## src/rtl/remme_pkg.sv

```systemverilog
`default_nettype none
// +--------------------------------------------------------------------------+
// | Module      : remme_pkg                                                  |
// | Description : Shared constants and state encoding for the remme encoder. |
// | Revision    : 1.0 - initial release                                      |
// +--------------------------------------------------------------------------+
package remme_pkg;

   localparam int SYM_W = 4;
   localparam logic [SYM_W-1:0] REPEAT_CODE = 4'hF;

   typedef enum logic [1:0] {
      IDLE = 2'd0,
      LIT  = 2'd1,
      RPT  = 2'd2
   } state_e;

endpackage
`default_nettype wire

```

## src/rtl/remme_fifo.sv

```systemverilog
`default_nettype none
// +--------------------------------------------------------------------------+
// | Module      : remme_fifo                                                 |
// | Description : Synchronous FIFO with wrap-bit pointers and a              |
// |               show-ahead read port.                                      |
// | Revision    : 1.0 - initial release                                      |
// +--------------------------------------------------------------------------+
module remme_fifo #(
   parameter int DEPTH = 4,
   parameter int WIDTH = 4
) (
   input  logic             clk,
   input  logic             reset,
   input  logic             push_i,
   input  logic [WIDTH-1:0] data_i,
   input  logic             pop_i,
   output logic [WIDTH-1:0] data_o,
   output logic             full_o,
   output logic             empty_o
);

   localparam int AW = $clog2(DEPTH);

   logic [AW:0]      wptr_q;
   logic [AW:0]      rptr_q;
   logic [WIDTH-1:0] mem_q [DEPTH];
   logic             w_push;
   logic             w_pop;

   assign w_push  = push_i && !full_o;
   assign w_pop   = pop_i && !empty_o;
   assign empty_o = (wptr_q == rptr_q);
   assign full_o  = (wptr_q[AW] != rptr_q[AW]) && (wptr_q[AW-1:0] == rptr_q[AW-1:0]);
   assign data_o  = mem_q[rptr_q[AW-1:0]];

   // Pointer update; the extra MSB separates full from empty.
   always_ff @(posedge clk or negedge reset) begin
      if (!reset) begin
         wptr_q <= '0;
         rptr_q <= '0;
      end else begin
         if (w_push) wptr_q <= wptr_q + 1'b1;
         if (w_pop)  rptr_q <= rptr_q + 1'b1;
      end
   end

   // Storage array; contents are meaningless until written, so no reset.
   always_ff @(posedge clk) begin
      if (w_push) mem_q[wptr_q[AW-1:0]] <= data_i;
   end

endmodule
`default_nettype wire

```

## src/rtl/remme_enc.sv

```systemverilog
`default_nettype none
// +--------------------------------------------------------------------------+
// | Module      : remme_enc                                                  |
// | Description : Remember-me transmit encoder. Buffers raw 4-bit symbols    |
// |               and emits a literal or the repeat code 4'hF each cycle.    |
// |               Define REMME_ENC_STATS_EN to add literal/repeat counters.  |
// | Revision    : 1.0 - initial release                                      |
// +--------------------------------------------------------------------------+
module remme_enc
   import remme_pkg::*;
#(
   parameter int DEPTH   = 4,
   parameter int MAX_RUN = 3
) (
   input  logic             clk,
   input  logic             reset,
   input  logic [SYM_W-1:0] d,
   input  logic             d_valid,
   output logic             d_ready,
   output logic [SYM_W-1:0] r,
   output logic             r_valid,
`ifdef REMME_ENC_STATS_EN
   output logic [15:0]      lit_cnt,
   output logic [15:0]      rpt_cnt,
`endif
   output logic             err
);

   localparam logic [3:0] RUN_LIMIT = 4'(MAX_RUN);

   state_e           state_q, state_d;
   logic [SYM_W-1:0] prev_q, prev_d;
   logic [3:0]       run_q, run_d;
   logic [SYM_W-1:0] r_q, r_d;
   logic             r_valid_q, r_valid_d;
   logic             err_q;
   logic             w_full, w_empty, w_push, w_pop;
   logic [SYM_W-1:0] w_head;
   logic             w_emit_lit, w_emit_rpt;

   // Illegal 4'hF input is consumed (handshake completes) but never stored.
   assign d_ready = !w_full;
   assign w_push  = d_valid && !w_full && (d != REPEAT_CODE);
   assign w_pop   = !w_empty;

   remme_fifo #(
      .DEPTH (DEPTH),
      .WIDTH (SYM_W)
   ) u_fifo (
      .clk     (clk),
      .reset   (reset),
      .push_i  (w_push),
      .data_i  (d),
      .pop_i   (w_pop),
      .data_o  (w_head),
      .full_o  (w_full),
      .empty_o (w_empty)
   );

   // Next-state and next-code decision for the symbol popped this cycle.
   always_comb begin
      state_d    = state_q;
      prev_d     = prev_q;
      run_d      = run_q;
      r_d        = '0;
      r_valid_d  = 1'b0;
      w_emit_lit = 1'b0;
      w_emit_rpt = 1'b0;
      if (w_pop) begin
         r_valid_d = 1'b1;
         if (state_q == IDLE || w_head != prev_q || run_q == RUN_LIMIT) begin
            w_emit_lit = 1'b1;
            r_d        = w_head;
            prev_d     = w_head;
            run_d      = '0;
            state_d    = LIT;
         end else begin
            w_emit_rpt = 1'b1;
            r_d        = REPEAT_CODE;
            run_d      = run_q + 1'b1;
            state_d    = RPT;
         end
      end
   end

   // State, history and registered output.
   always_ff @(posedge clk or negedge reset) begin
      if (!reset) begin
         state_q   <= IDLE;
         prev_q    <= '0;
         run_q     <= '0;
         r_q       <= '0;
         r_valid_q <= 1'b0;
         err_q     <= 1'b0;
      end else begin
         state_q   <= state_d;
         prev_q    <= prev_d;
         run_q     <= run_d;
         r_q       <= r_d;
         r_valid_q <= r_valid_d;
         err_q     <= d_valid && d_ready && (d == REPEAT_CODE);
      end
   end

   assign r       = r_q;
   assign r_valid = r_valid_q;
   assign err     = err_q;

`ifdef REMME_ENC_STATS_EN
   logic [15:0] lit_cnt_q;
   logic [15:0] rpt_cnt_q;

   // Saturating counts of emitted literal and repeat codes.
   always_ff @(posedge clk or negedge reset) begin
      if (!reset) begin
         lit_cnt_q <= '0;
         rpt_cnt_q <= '0;
      end else begin
         if (w_emit_lit && lit_cnt_q != 16'hFFFF) lit_cnt_q <= lit_cnt_q + 1'b1;
         if (w_emit_rpt && rpt_cnt_q != 16'hFFFF) rpt_cnt_q <= rpt_cnt_q + 1'b1;
      end
   end

   assign lit_cnt = lit_cnt_q;
   assign rpt_cnt = rpt_cnt_q;
`endif

endmodule
`default_nettype wire
```

## config.mk

```make
export PLATFORM = asap7
export DESIGN_NAME = remme_enc
export DESIGN_NICKNAME = d
export VERILOG_FILES = /design/src/rtl/remme_pkg.sv /design/src/rtl/remme_fifo.sv /design/src/rtl/remme_enc.sv
export SDC_FILE = /design/constraint.sdc
export NUM_CORES = 1
export LEC_CHECK = 0
export BUFFER_PORTS_ARGS = -buffer_cell BUFx2_ASAP7_75t_R
export CORE_UTILIZATION = 29
export CORNER = TC
export DETAILED_ROUTE_END_ITERATION = 8
export GPL_TIMING_DRIVEN = 0
export PLACE_DENSITY_LB_ADDON = 0.08
export SLEW_MARGIN = 10
export SYNTH_ARGS = -nofsm -noshare
export SYNTH_HDL_FRONTEND = slang
export SYNTH_SLANG_ARGS = --single-unit
export TNS_END_PERCENT = 5
```

## constraint.sdc

```tcl
# times in ps, capacitances in fF
create_clock -name clk -period 290 [get_ports clk]
set_input_delay 29 -clock clk [delete_from_list [all_inputs] [get_ports clk]]
set_output_delay 29 -clock clk [all_outputs]
set_load 5 [all_outputs]
```

==> results of run 1 <==
layout make-up:
class                      count  area share [%]
multi-input combinational    120           39.10
sequential                    38           38.07
tap                           72           6.146
timing repair buffer          24           5.207
buffer                         8           3.927
tie                           22           2.817
inverter                      20           2.646
clock buffer                   6           1.665
clock inverter                 2          0.4268
per-layer routing:
layer | GRT usage, % | wire length [microns] | up-vias
M4 | 1.648 | 20 | 12
M6 | 0 | 0 | 0
M7 | 0 | 0 | -
M3 | 8.634 | 224 | 40
M5 | 1.288 | 10 | 0
M2 | 11.09 | 218 | 1012
M1 | - | - | 703
kinds of logic (layout without fill, tap and decap cells):
kind of cell	after synthesis	in the layout	synth area share (%)
other	1	22	0.1531
flip-flops	38	38	45.51
buffers and inverters	28	60	7.653
AO/OA/AOI/OAI	48	48	19.54
XOR/XNOR	9	9	5.102
AND/OR/NAND/NOR	63	63	22.04
Yosys cell counts:
| cell | count | share of area [%] |
|---|---|---|
| BUFx12f_ASAP7_75t_R | 2 | 1.8 |
| AND3x4_ASAP7_75t_R | 2 | 1.4 |
| OR4x1_ASAP7_75t_R | 5 | 1.8 |
| INVx2_ASAP7_75t_R | 2 | 0.41 |
| AO211x2_ASAP7_75t_R | 2 | 1.6 |
| AO21x1_ASAP7_75t_R | 5 | 1.5 |
| INVx1_ASAP7_75t_R | 18 | 2.8 |
| OA21x2_ASAP7_75t_R | 19 | 6.8 |
| OA211x2_ASAP7_75t_R | 8 | 3.3 |
| NAND2x1_ASAP7_75t_R | 23 | 7.0 |
| OAI21x1_ASAP7_75t_R | 4 | 1.6 |
| BUFx3_ASAP7_75t_R | 2 | 0.61 |
| AND3x1_ASAP7_75t_R | 6 | 1.8 |
| DFFHQNx1_ASAP7_75t_R | 16 | 16 |
| AOI221x1_ASAP7_75t_R | 1 | 0.71 |
| NAND2x2_ASAP7_75t_R | 1 | 0.51 |
| BUFx6f_ASAP7_75t_R | 4 | 2.0 |
| NOR2x1_ASAP7_75t_R | 5 | 1.5 |
| XNOR2x1_ASAP7_75t_R | 1 | 0.61 |
| OR3x1_ASAP7_75t_R | 6 | 1.8 |
| AND2x2_ASAP7_75t_R | 11 | 3.4 |
| AOI22x1_ASAP7_75t_R | 3 | 1.5 |
| NAND3x2_ASAP7_75t_R | 1 | 1.0 |
| DFFASRHQNx1_ASAP7_75t_R | 22 | 29 |
| XNOR2x2_ASAP7_75t_R | 5 | 2.8 |
| TIEHIx1_ASAP7_75t_R | 1 | 0.15 |
| AOI21x1_ASAP7_75t_R | 6 | 2.4 |
| AND4x1_ASAP7_75t_R | 1 | 0.36 |
| OR2x2_ASAP7_75t_R | 1 | 0.31 |
| AND5x2_ASAP7_75t_R | 1 | 1.0 |
| XOR2x2_ASAP7_75t_R | 3 | 1.7 |
placed cells by master (no fill, tap or decap), types with 6 or more instances in the layout:
cell type / netlist / final
BUFx2_ASAP7_75t_R: 0 / 27
NAND2x1_ASAP7_75t_R: 23 / 23
DFFASRHQNx1_ASAP7_75t_R: 22 / 22
TIEHIx1_ASAP7_75t_R: 1 / 22
OA21x2_ASAP7_75t_R: 19 / 19
INVx1_ASAP7_75t_R: 18 / 18
DFFHQNx1_ASAP7_75t_R: 16 / 16
AND2x2_ASAP7_75t_R: 11 / 11
OA211x2_ASAP7_75t_R: 8 / 8
OR3x1_ASAP7_75t_R: 6 / 6
AOI21x1_ASAP7_75t_R: 6 / 6
report_power, final:
| part | internal, mW | leakage [nW] | switching, mW | total [mW] |
|---|---|---|---|---|
| sequential | 0.262 | 7.46 | 0.0548 | 0.316 |
| combinational | 0.303 | 16.2 | 0.283 | 0.586 |
| clock | 0.0349 | 0.801 | 0.0551 | 0.0900 |
| total | 0.600 | 24.5 | 0.393 | 0.992 |
critical path: cells and delay by family (launching register included):
family | cells | cell delay, ps
buffers and inverters | 3 | 76
AND/OR/NAND/NOR | 2 | 73
AO/OA/AOI/OAI | 3 | 77
flip-flops | 1 | 67
worst paths after layout:
check,endpoint
min in group clk,u_fifo.mem_q[1][0]$_DFFE_PP_
worst min-delay path,r[2]$_DFF_PN0_
worst min register to register,state_q[0]$_DFFE_PN0N_
worst max register to register,run_q[1]$_DFFE_PN0N_
max in group asynchronous,u_fifo.rptr_q[0]$_DFFE_PN0N_
worst max-delay path,run_q[1]$_DFFE_PN0N_
per-stage QoR:
stage | area, sq um | std cells | setup WS, ps | TNS, ps | power, mW
after global routing | 34.16 | 312 | -31.38 | -678.0 | 1.039
after floorplan | 29.47 | 208 | -9.950 | -153.7 | 0.8307
after global placement | 32.51 | 293 | -36.46 | -412.2 | 0.8977
after CTS | 34.09 | 311 | -20.27 | -304.7 | 1.003
after detailed placement | 32.51 | 293 | -37.01 | -427.7 | 0.8984
final | 34.16 | 312 | -18.74 | -270.8 | 0.9921
registers in the layout (all words and copies together) (netlist names):
name           cells
err                1
prev_q             4
r                  4
r_valid            1
run_q              4
state_q            2
u_fifo.mem_q      16
u_fifo.rptr_q      3
u_fifo.wptr_q      3
repair_timing:
action | 4_1_cts | 5_1_grt
resized for setup | 3 | 0
hold buffers | 8 | 1
setup endpoints to repair | 33 | 33
setup buffers | 2 | 0
pin swaps | 6 | 3
hold endpoints to repair | 39 | 1
==> impl_summary.txt, run 1 <==
----------------------------------------------------
[Status]
  Status ... finished, violations left
  Violations in the final reports ... negative setup slack

[Global routing]
  Global-route wire length before repair ... 808 microns
  All-layer global routing usage ... 4.620%
  Pin count of the biggest net entering global routing ... 14
  Overall overflow remaining after global route ... 0
  Number of global-route vias before repair ... 1639

[Clock network]
  Clock transition time at the flip-flop clock pins of the worst setup and hold paths ... 35 ps
  Cell at the root of the clock tree ... BUFx2_ASAP7_75t_R
  TritonCTS clock tree ... done
  Latest clock arrival within the worst-skew pair ... 55 ps
  Number of buffers created by CTS ... 5
  Clock Tree Buf Depth ... 2
  Count of H-tree levels built during CTS ... 2
  Clock sink count ... 38

[Detailed routing]
  DR vias ... 1767
  Number of iterations in the first detailed-routing pass ... 3
  Total DRC errors in the routed layout ... 0
  Antenna-violating nets left ... 0
  Post-detailed-route wirelength per cell ... 1.516 microns
  Total routed wirelength ... 473 microns
  Iteration-0 DRC count of the detailed router ... 18
  Drt via density ... 5.663

[Power and ir drop]
  P per Cell Area ... 29040 nW/um^2
  Leakage power total ... 24.47 nW
  Worst IR Drop VDD ... 6.782 mV

[Hold path]
  Class of the most critical hold timing path ... in2async

[Critical path]
  Worst Setup Path Type ... reg2reg
  CP arrival ... 350 ps
  Setup slack, reg-to-reg ... -19 ps
  Launching instance or port of the critical path ... u_fifo.rptr_q[1]$_DFFE_PN0N_
  Critical path cell sequence ... BUFx12, BUFx12f, OA211x2, OAI21x1, AND5x2, AO21x1, BUFx6f, AND3x4
  Setup crit start kind ... register
  Max incr delay on CP ... 67 ps
  Slowest stage cell on the critical path ... DFFASRHQNx1_ASAP7_75t_R
  Sort of element at the end of the critical path ... register
  Worst reg-to-reg path cell count ... 8
  CP required ... 331 ps
  Max FO, Critical Path ... 10
  FF-to-FF Start ... u_fifo.rptr_q[1]$_DFFE_PN0N_

[Flow run]
  Max_cap viols ... 0

[STA]
  Tcrit/Tclk final ... 106.5%
  Fin. max-slew vios ... 0
  Worst-margin pin slew ... 73.01 ps
  Number of endpoints failing setup at the final stage ... 28
  Number of hold violations in the final report ... 0
  Unrepaired setup endpoints after global routing ... yes
  Final hold slack ... 3.140 ps
  Slew headroom ... 77.19%
  Final worst slack ... -18.74 ps
  Min cycle time layout ... 308.7 ps
  Worst setup skew after layout ... 6.619 ps
  Achievable Freq ... 3.239 GHz

[Floorplanning]
  Placement row count ... 36
  Starting density of the core ... 29.75%
  Total I/O pin count ... 14
  Die width ... 11.93 microns
  Core outline area ... 96.05 sq um
  Die outline area ... 142.2 sq um
  Y dimension of the die ... 11.93 microns

[Final layout]
  Antenna diodes ... 0
  Final-layout fill cell count ... 469
  Fraction of final layout cells with drive strength greater than 1 ... 40.42%
  Fin nets ... 246
  Combined area of the multi-input logic cells ... 13.36 sq um
  Area Overhead vs Synth ... 19.54%
  Sequential cell area ... 13.01 sq um
  Final Core Density ... 35.56%

[Synth]
  Total of warnings raised by yosys ... 1
  Average cell area after synthesis ... 0.1528 sq um
  Number of different library cells in the post-synthesis netlist ... 31
  Proportion of synthesized chip area in sequential cells ... 45.51%
  Netlist area before placement ... 28.58 sq um
  Post-synthesis instance total ... 187
  Register bit count reported by yosys ... 38

[Placed design]
  Post-detail-place hpwl ... 347.8 microns
  Gpl congestion ... 0.5026
  PortBufs ... 13

----------------------------------------------------
(Power assumes the default switching activity.)
==> run 2, diff against run 1 <==
Settings changed: CORE_ASPECT_RATIO set to 1.2.
==> impl_summary.txt, run 2 (synthesis results as in run 1) <==
----------------------------------------------------
[Power and ir drop]
  Share of total power in the clock network ... 9.0% (about the same)
  Power dissipated by switching net loads ... 0.3899 mW (-0.66%)
  Comb pwr share ... 59.2% (+0.2 points)
  Int Power ... 0.6032 mW (+0.62%)
  Total power of the final layout ... 0.9932 mW (+0.11%)
  Share of total power consumed by net switching ... 39.26% (-0.31 points)
  Proportion of power drawn by flip-flops and latches ... 31.8% (about the same)
  Leakage power total ... 24.59 nW (+0.50%)
  P per Cell Area ... 28840 nW/um^2 (-0.70%)
  Worst IR Drop VDD ... 5.413 mV (-20%)

[Detailed routing]
  Drt via density ... 5.502 (-2.9%)
  M3 layer wire length in the routed design ... 247 microns (+10%)
  Wire length on M2 ... 208 microns (-4.6%)
  Number of iterations in the first detailed-routing pass ... 2 (-1)
  Antenna-violating nets left ... 0 (unchanged)
  Total DRC errors in the routed layout ... 0 (unchanged)
  DR vias ... 1755 (-0.68%)
  Post-detailed-route wirelength per cell ... 1.524 microns (+0.49%)
  Iteration-0 DRC count of the detailed router ... 28 (+10)
  Total routed wirelength ... 486 microns (+2.7%)
  Sum of M4 wire segment lengths after detailed routing ... 20 microns (unchanged)

[Clock network]
  TritonCTS clock tree ... done
  Count of H-tree levels built during CTS ... 2 (unchanged)
  Cell at the root of the clock tree ... BUFx2_ASAP7_75t_R
  Clock sink count ... 38 (unchanged)
  Number of buffers created by CTS ... 5 (unchanged)
  Latest clock arrival within the worst-skew pair ... 55 ps (about the same)
  Clock Tree Buf Depth ... 2 (unchanged)
  Clock transition time at the flip-flop clock pins of the worst setup and hold paths ... 36 ps (about the same)

[STA]
  Final hold slack ... 12.32 ps (+9.181 ps)
  Number of endpoints failing setup at the final stage ... 29 (+3.6%)
  Worst-margin pin slew ... 71.72 ps (-1.290 ps)
  Setup TNS Final ... -428.5 ps (-157.7 ps)
  Unrepaired setup endpoints after global routing ... yes
  Number of hold violations in the final report ... 0 (unchanged)
  Achievable Freq ... 3.198 GHz (-1.3%)
  Slew headroom ... 77.59% (+0.40 points)
  Worst setup skew after layout ... 4.522 ps (-2.098 ps)
  Tcrit/Tclk final ... 107.8% (+1.4 points)
  Fin. max-slew vios ... 0 (unchanged)
  Min cycle time layout ... 312.7 ps (+3.996 ps)
  Final worst slack ... -22.74 ps (-3.996 ps)

[Final layout]
  Fraction of final layout cells with drive strength greater than 1 ... 40.66% (+0.25 points)
  Final instance area ... 34.44 sq um (+0.81%)
  Area Overhead vs Synth ... 20.51%
  Fin nets ... 247 (+0.41%)
  Largest register FFs ... 16 (unchanged)
  Commonest non-fill, non-tap cells in the layout ... BUFx2_ASAP7_75t_R, NAND2x1_ASAP7_75t_R, DFFASRHQNx1_ASAP7_75t_R, TIEHIx1_ASAP7_75t_R, OA21x2_ASAP7_75t_R
  Antenna diodes ... 0 (unchanged)
  Final-layout fill cell count ... 482 (+2.8%)
  Most common cell after layout, fill and taps aside ... BUFx2_ASAP7_75t_R

[Critical path]
  Sort of element at the end of the critical path ... register
  CP required ... 326 ps (-6 ps)
  CP arrival ... 348 ps (-2 ps)
  Setup crit start kind ... register
  FF-to-FF Start ... u_fifo.rptr_q[1]$_DFFE_PN0N_
  Worst reg-to-reg path cell count ... 8 (unchanged)
  Max FO, Critical Path ... 10 (unchanged)
  Worst Setup Path Type ... reg2reg
  Setup slack, reg-to-reg ... -23 ps (-4 ps)
  FF-to-FF End ... prev_q[0]$_DFFE_PN0P_

[Floorplanning]
  Core outline area ... 94.96 sq um (-1.1%)
  Placement row count ... 39 (+8.3%)
  Die width ... 11.06 microns (-7.3%)
  Y dimension of the die ... 12.87 microns (+7.9%)
  Starting density of the core ... 30.09% (+0.34 points)
  Die outline area ... 142.4 sq um (+0.11%)
  Total I/O pin count ... 14 (unchanged)

[Global routing]
  Global-route wire length before repair ... 807 microns (-0.12%)
  Number of global-route vias before repair ... 1657 (+1.1%)
  Pin count of the biggest net entering global routing ... 17 (+3)
  All-layer global routing usage ... 4.517% (-0.10 points)
  Overall overflow remaining after global route ... 0 (unchanged)

[Status]
  Status ... finished, violations left
  Violations in the final reports ... negative setup slack

[Hold path]
  Class of the most critical hold timing path ... in2async

[Placed design]
  Post-detail-place hpwl ... 348.1 microns (about the same)
  Gpl congestion ... 0.5152 (+2.5%)
  Cell area after placement ... 32.69 sq um (+0.54%)
  Place WS ... -36.86 ps (+0.1512 ps)
  PortBufs ... 13 (unchanged)

[Flow run]
  Max_cap viols ... 0 (unchanged)

----------------------------------------------------
run 2: worst max-delay path by stage:
stage,depth (start not counted),from,end,slack [ps]
after floorplan,7,u_fifo.rptr_q[0]$_DFFE_PN0N_,prev_q[0]$_DFFE_PN0P_,-10
after global placement,7,u_fifo.rptr_q[0]$_DFFE_PN0N_,prev_q[0]$_DFFE_PN0P_,-38
after detailed placement,7,u_fifo.rptr_q[0]$_DFFE_PN0N_,prev_q[0]$_DFFE_PN0P_,-37
after CTS,8,u_fifo.rptr_q[1]$_DFFE_PN0N_,prev_q[0]$_DFFE_PN0P_,-22
after global routing,8,u_fifo.rptr_q[1]$_DFFE_PN0N_,prev_q[0]$_DFFE_PN0P_,-34
final,8,u_fifo.rptr_q[1]$_DFFE_PN0N_,prev_q[0]$_DFFE_PN0P_,-23
run 2: power by group through the flow:
stage,clock [mW],combinational [mW],sequential (mW)
after floorplan,0,0.512,0.318
after global placement,0,0.569,0.328
after detailed placement,0,0.571,0.327
after CTS,0.0920,0.589,0.317
after global routing,0.0964,0.620,0.322
final,0.0891,0.588,0.316
run 2: per-layer routing:
metal,part of all wire [%],global-route usage [%]
M6,0,0
M3,51,9.400
M7,0,0
M5,1.9,1.520
M4,4.1,1.611
M2,43,9.513
run 2: layout make-up:
type / instances / area [sq um] / share of cell area [%]
flip-flops and latches: 38 / 13.01 / 37.76
plain buffers: 8 / 1.371 / 3.980
multi-input cells: 120 / 13.36 / 38.78
clock buffers: 8 / 0.7144 / 2.075
inverters: 20 / 0.9040 / 2.625
well taps: 78 / 2.274 / 6.605
repair buffers: 25 / 1.852 / 5.377
tie cells: 22 / 0.9623 / 2.794
run 2: metrics by stage:
step                      std cells  util, %
after global routing            319    36.27
after CTS                       318    36.11
after floorplan                 208        -
final                           319    36.27
after global placement          299    34.42
after detailed placement        299    34.42
run 2: timing repair:
action	in CTS	in global routing
hold buffers	9	1
endpoints found under the hold margin	39	1
endpoints found under the setup margin	33	35
setup buffers	2	0
pin swaps	5	2
resized for setup	1	3
run 2: worst max-delay path: stages, from the launching register on:
cell	delay, ps
DFFASRHQNx1_ASAP7_75t_R	67
BUFx12_ASAP7_75t_R	33
BUFx12f_ASAP7_75t_R	22
OA211x2_ASAP7_75t_R	37
OR3x1_ASAP7_75t_R	32
AND5x2_ASAP7_75t_R	35
AO21x1_ASAP7_75t_R	26
BUFx6f_ASAP7_75t_R	22
AOI22x1_ASAP7_75t_R	13
==> run 3, diff against run 2 <==
Settings changed: PLACE_DENSITY_LB_ADDON 0.08 to unset.
==> impl_summary.txt, run 3 (synthesis results as in run 1) <==
----------------------------------------------------
[Clock network]
  Clock transition time at the flip-flop clock pins of the worst setup and hold paths ... 35 ps (about the same)
  Cell at the root of the clock tree ... BUFx2_ASAP7_75t_R
  Clock sink count ... 38 (unchanged)
  Latest clock arrival within the worst-skew pair ... 54 ps (about the same)
  Count of H-tree levels built during CTS ... 2 (unchanged)
  Number of buffers created by CTS ... 5 (unchanged)
  Clock Tree Buf Depth ... 2 (unchanged)
  TritonCTS clock tree ... done

[Detailed routing]
  Total routed wirelength ... 420 microns (-14%)
  Antenna-violating nets left ... 0 (unchanged)
  Sum of M4 wire segment lengths after detailed routing ... 17 microns (-15%)
  Iteration-0 DRC count of the detailed router ... 16 (-43%)
  Post-detailed-route wirelength per cell ... 1.313 microns (-14%)
  Wire length on M2 ... 180 microns (-13%)
  Number of iterations in the first detailed-routing pass ... 2 (unchanged)
  DR vias ... 1685 (-4.0%)
  Total DRC errors in the routed layout ... 0 (unchanged)
  Drt via density ... 5.266 (-4.3%)
  M3 layer wire length in the routed design ... 213 microns (-14%)

[Critical path]
  Combined buffer and inverter count along the critical path ... 3 (unchanged)
  Critical path cell sequence ... BUFx12, BUFx12f, OA211x2, OR3x1, AND5x2, AO21x1, BUFx6f, AOI22x1
  Setup crit start kind ... register
  Sort of element at the end of the critical path ... register
  Worst Setup Path Type ... reg2reg
  Max incr delay on CP ... 72 ps (+5 ps)
  Max FO, Critical Path ... 6 (-4)
  CP required ... 324 ps (about the same)
  Slowest stage cell on the critical path ... DFFASRHQNx1_ASAP7_75t_R
  Gate family responsible for the most delay along the worst path ... buffers and inverters
  CP arrival ... 346 ps (-2 ps)

[Global routing]
  Number of global-route vias before repair ... 1608 (-3.0%)
  Pin count of the biggest net entering global routing ... 15 (-2)
  Overall overflow remaining after global route ... 0 (unchanged)
  All-layer global routing usage ... 3.963% (-0.55 points)
  Global-route wire length before repair ... 725 microns (-10%)

[Power and ir drop]
  P per Cell Area ... 28940 nW/um^2 (+0.37%)
  Int Power ... 0.6118 mW (+1.4%)
  Worst IR Drop VDD ... 4.958 mV (-8.4%)
  Total power of the final layout ... 1.001 mW (+0.83%)
  Proportion of power drawn by flip-flops and latches ... 31.8% (about the same)
  Share of total power in the clock network ... 8.7% (-0.3 points)
  Power dissipated by switching net loads ... 0.3896 mW (about the same)
  Comb pwr share ... 59.4% (+0.2 points)
  Leakage power total ... 24.88 nW (+1.2%)
  Share of total power consumed by net switching ... 38.90% (-0.36 points)

[Status]
  Violations in the final reports ... negative setup slack
  Status ... finished, violations left

[Placed design]
  PortBufs ... 13 (unchanged)
  Inst Count DP ... 299 (unchanged)
  Place WS ... -29.41 ps (+7.447 ps)
  Cell area after placement ... 32.69 sq um (unchanged)
  Post-detail-place hpwl ... 309.5 microns (-11%)
  Gpl congestion ... 0.5183 (+0.60%)

[Hold path]
  Class of the most critical hold timing path ... in2reg

[Final layout]
  Largest register FFs ... 16 (unchanged)
  Area Overhead vs Synth ... 21.07%
  Final instance area ... 34.60 sq um (+0.47%)
  Most common cell after layout, fill and taps aside ... BUFx2_ASAP7_75t_R
  Final cell count without fillers ... 320 (+0.31%)
  Final-layout fill cell count ... 497 (+3.1%)
  Antenna diodes ... 0 (unchanged)
  Commonest non-fill, non-tap cells in the layout ... BUFx2_ASAP7_75t_R, NAND2x1_ASAP7_75t_R, DFFASRHQNx1_ASAP7_75t_R, TIEHIx1_ASAP7_75t_R, OA21x2_ASAP7_75t_R
  Final Core Density ... 36.43% (+0.17 points)
  Fin nets ... 248 (+0.40%)
  Fraction of final layout cells with drive strength greater than 1 ... 40.91% (+0.25 points)

[STA]
  Fin. max-slew vios ... 0 (unchanged)
  Worst-margin pin slew ... 67.32 ps (-4.398 ps)
  Setup TNS Final ... -390.1 ps (+38.44 ps)
  Number of hold violations in the final report ... 0 (unchanged)
  Tcrit/Tclk final ... 107.6% (-0.25 points)
  Achievable Freq ... 3.205 GHz (+0.23%)
  Number of endpoints failing setup at the final stage ... 29 (unchanged)
  Final hold slack ... 5.545 ps (-6.776 ps)
  Min cycle time layout ... 312.0 ps (-0.7195 ps)
  Final worst slack ... -22.02 ps (+0.7195 ps)
  Unrepaired setup endpoints after global routing ... yes
  Worst setup skew after layout ... 5.530 ps (+1.008 ps)
  Slew headroom ... 78.96% (+1.4 points)

[Floorplanning]
  Placement row count ... 39 (unchanged)
  Y dimension of the die ... 12.87 microns (unchanged)
  Starting density of the core ... 30.09% (unchanged)
  Die outline area ... 142.4 sq um (unchanged)
  Total I/O pin count ... 14 (unchanged)
  Core outline area ... 94.96 sq um (unchanged)
  Die width ... 11.06 microns (unchanged)

[Flow run]
  Max_cap viols ... 0 (unchanged)

----------------------------------------------------
run 3: worst paths after layout:
kind	cells past startpoint	from	slack [ps]	to
max	8	u_fifo.rptr_q[1]$_DFFE_PN0N_	-22	prev_q[1]$_DFFE_PN0P_
min	3	d_valid	6	err$_DFF_PN0_
max reg2reg	8	u_fifo.rptr_q[1]$_DFFE_PN0N_	-22	prev_q[1]$_DFFE_PN0P_
min reg2reg	1	state_q[0]$_DFFE_PN0N_	60	state_q[0]$_DFFE_PN0N_
max in group asynchronous	4	reset	220	state_q[0]$_DFFE_PN0N_
min in group asynchronous	3	reset	6	r[2]$_DFF_PN0_
run 3: cell type report:
cell class	instances	area [sq um]	share of cell area (%)
clock inverters	2	0.1458	0.4214
well taps	78	2.274	6.574
inverters	20	0.9040	2.613
tie cells	22	0.9623	2.781
flip-flops and latches	38	13.01	37.59
plain buffers	8	1.371	3.961
clock buffers	6	0.5686	1.643
repair buffers	26	2.012	5.815
multi-input cells	120	13.36	38.60
run 3: worst min-delay path: cells and delay by family:
kind,cells,cell delay [ps]
buffers and inverters,2,34
AND/OR/NAND/NOR,1,15
run 3: power groups by stage:
stage                     clock network, mW  logic, mW  registers (mW)
after floorplan                           0      0.512           0.318
after global placement                    0      0.561           0.326
after detailed placement                  0      0.565           0.326
after CTS                            0.0896      0.597           0.319
after global routing                 0.0947      0.625           0.324
final                                0.0874      0.595           0.319
run 3: timing repair:
| action | in CTS | in global routing |
|---|---|---|
| setup endpoints to repair | 31 | 34 |
| pin swaps | 12 | 2 |
| hold buffers | 8 | 0 |
| resized for setup | 4 | 1 |
| endpoints found under the hold margin | 39 | 0 |
| setup buffers | 3 | 0 |
| cloned | 2 | 0 |
run 3: metal layers:
layer / GRT usage (%) / up-vias / part of all wire (%)
M1: - / 708 / -
M2: 8.495 / 933 / 43
M3: 8.187 / 37 / 51
M4: 1.244 / 7 / 4.0
M5: 1.404 / 0 / 2.1
M6: 0 / 0 / 0
M7: 0 / - / 0
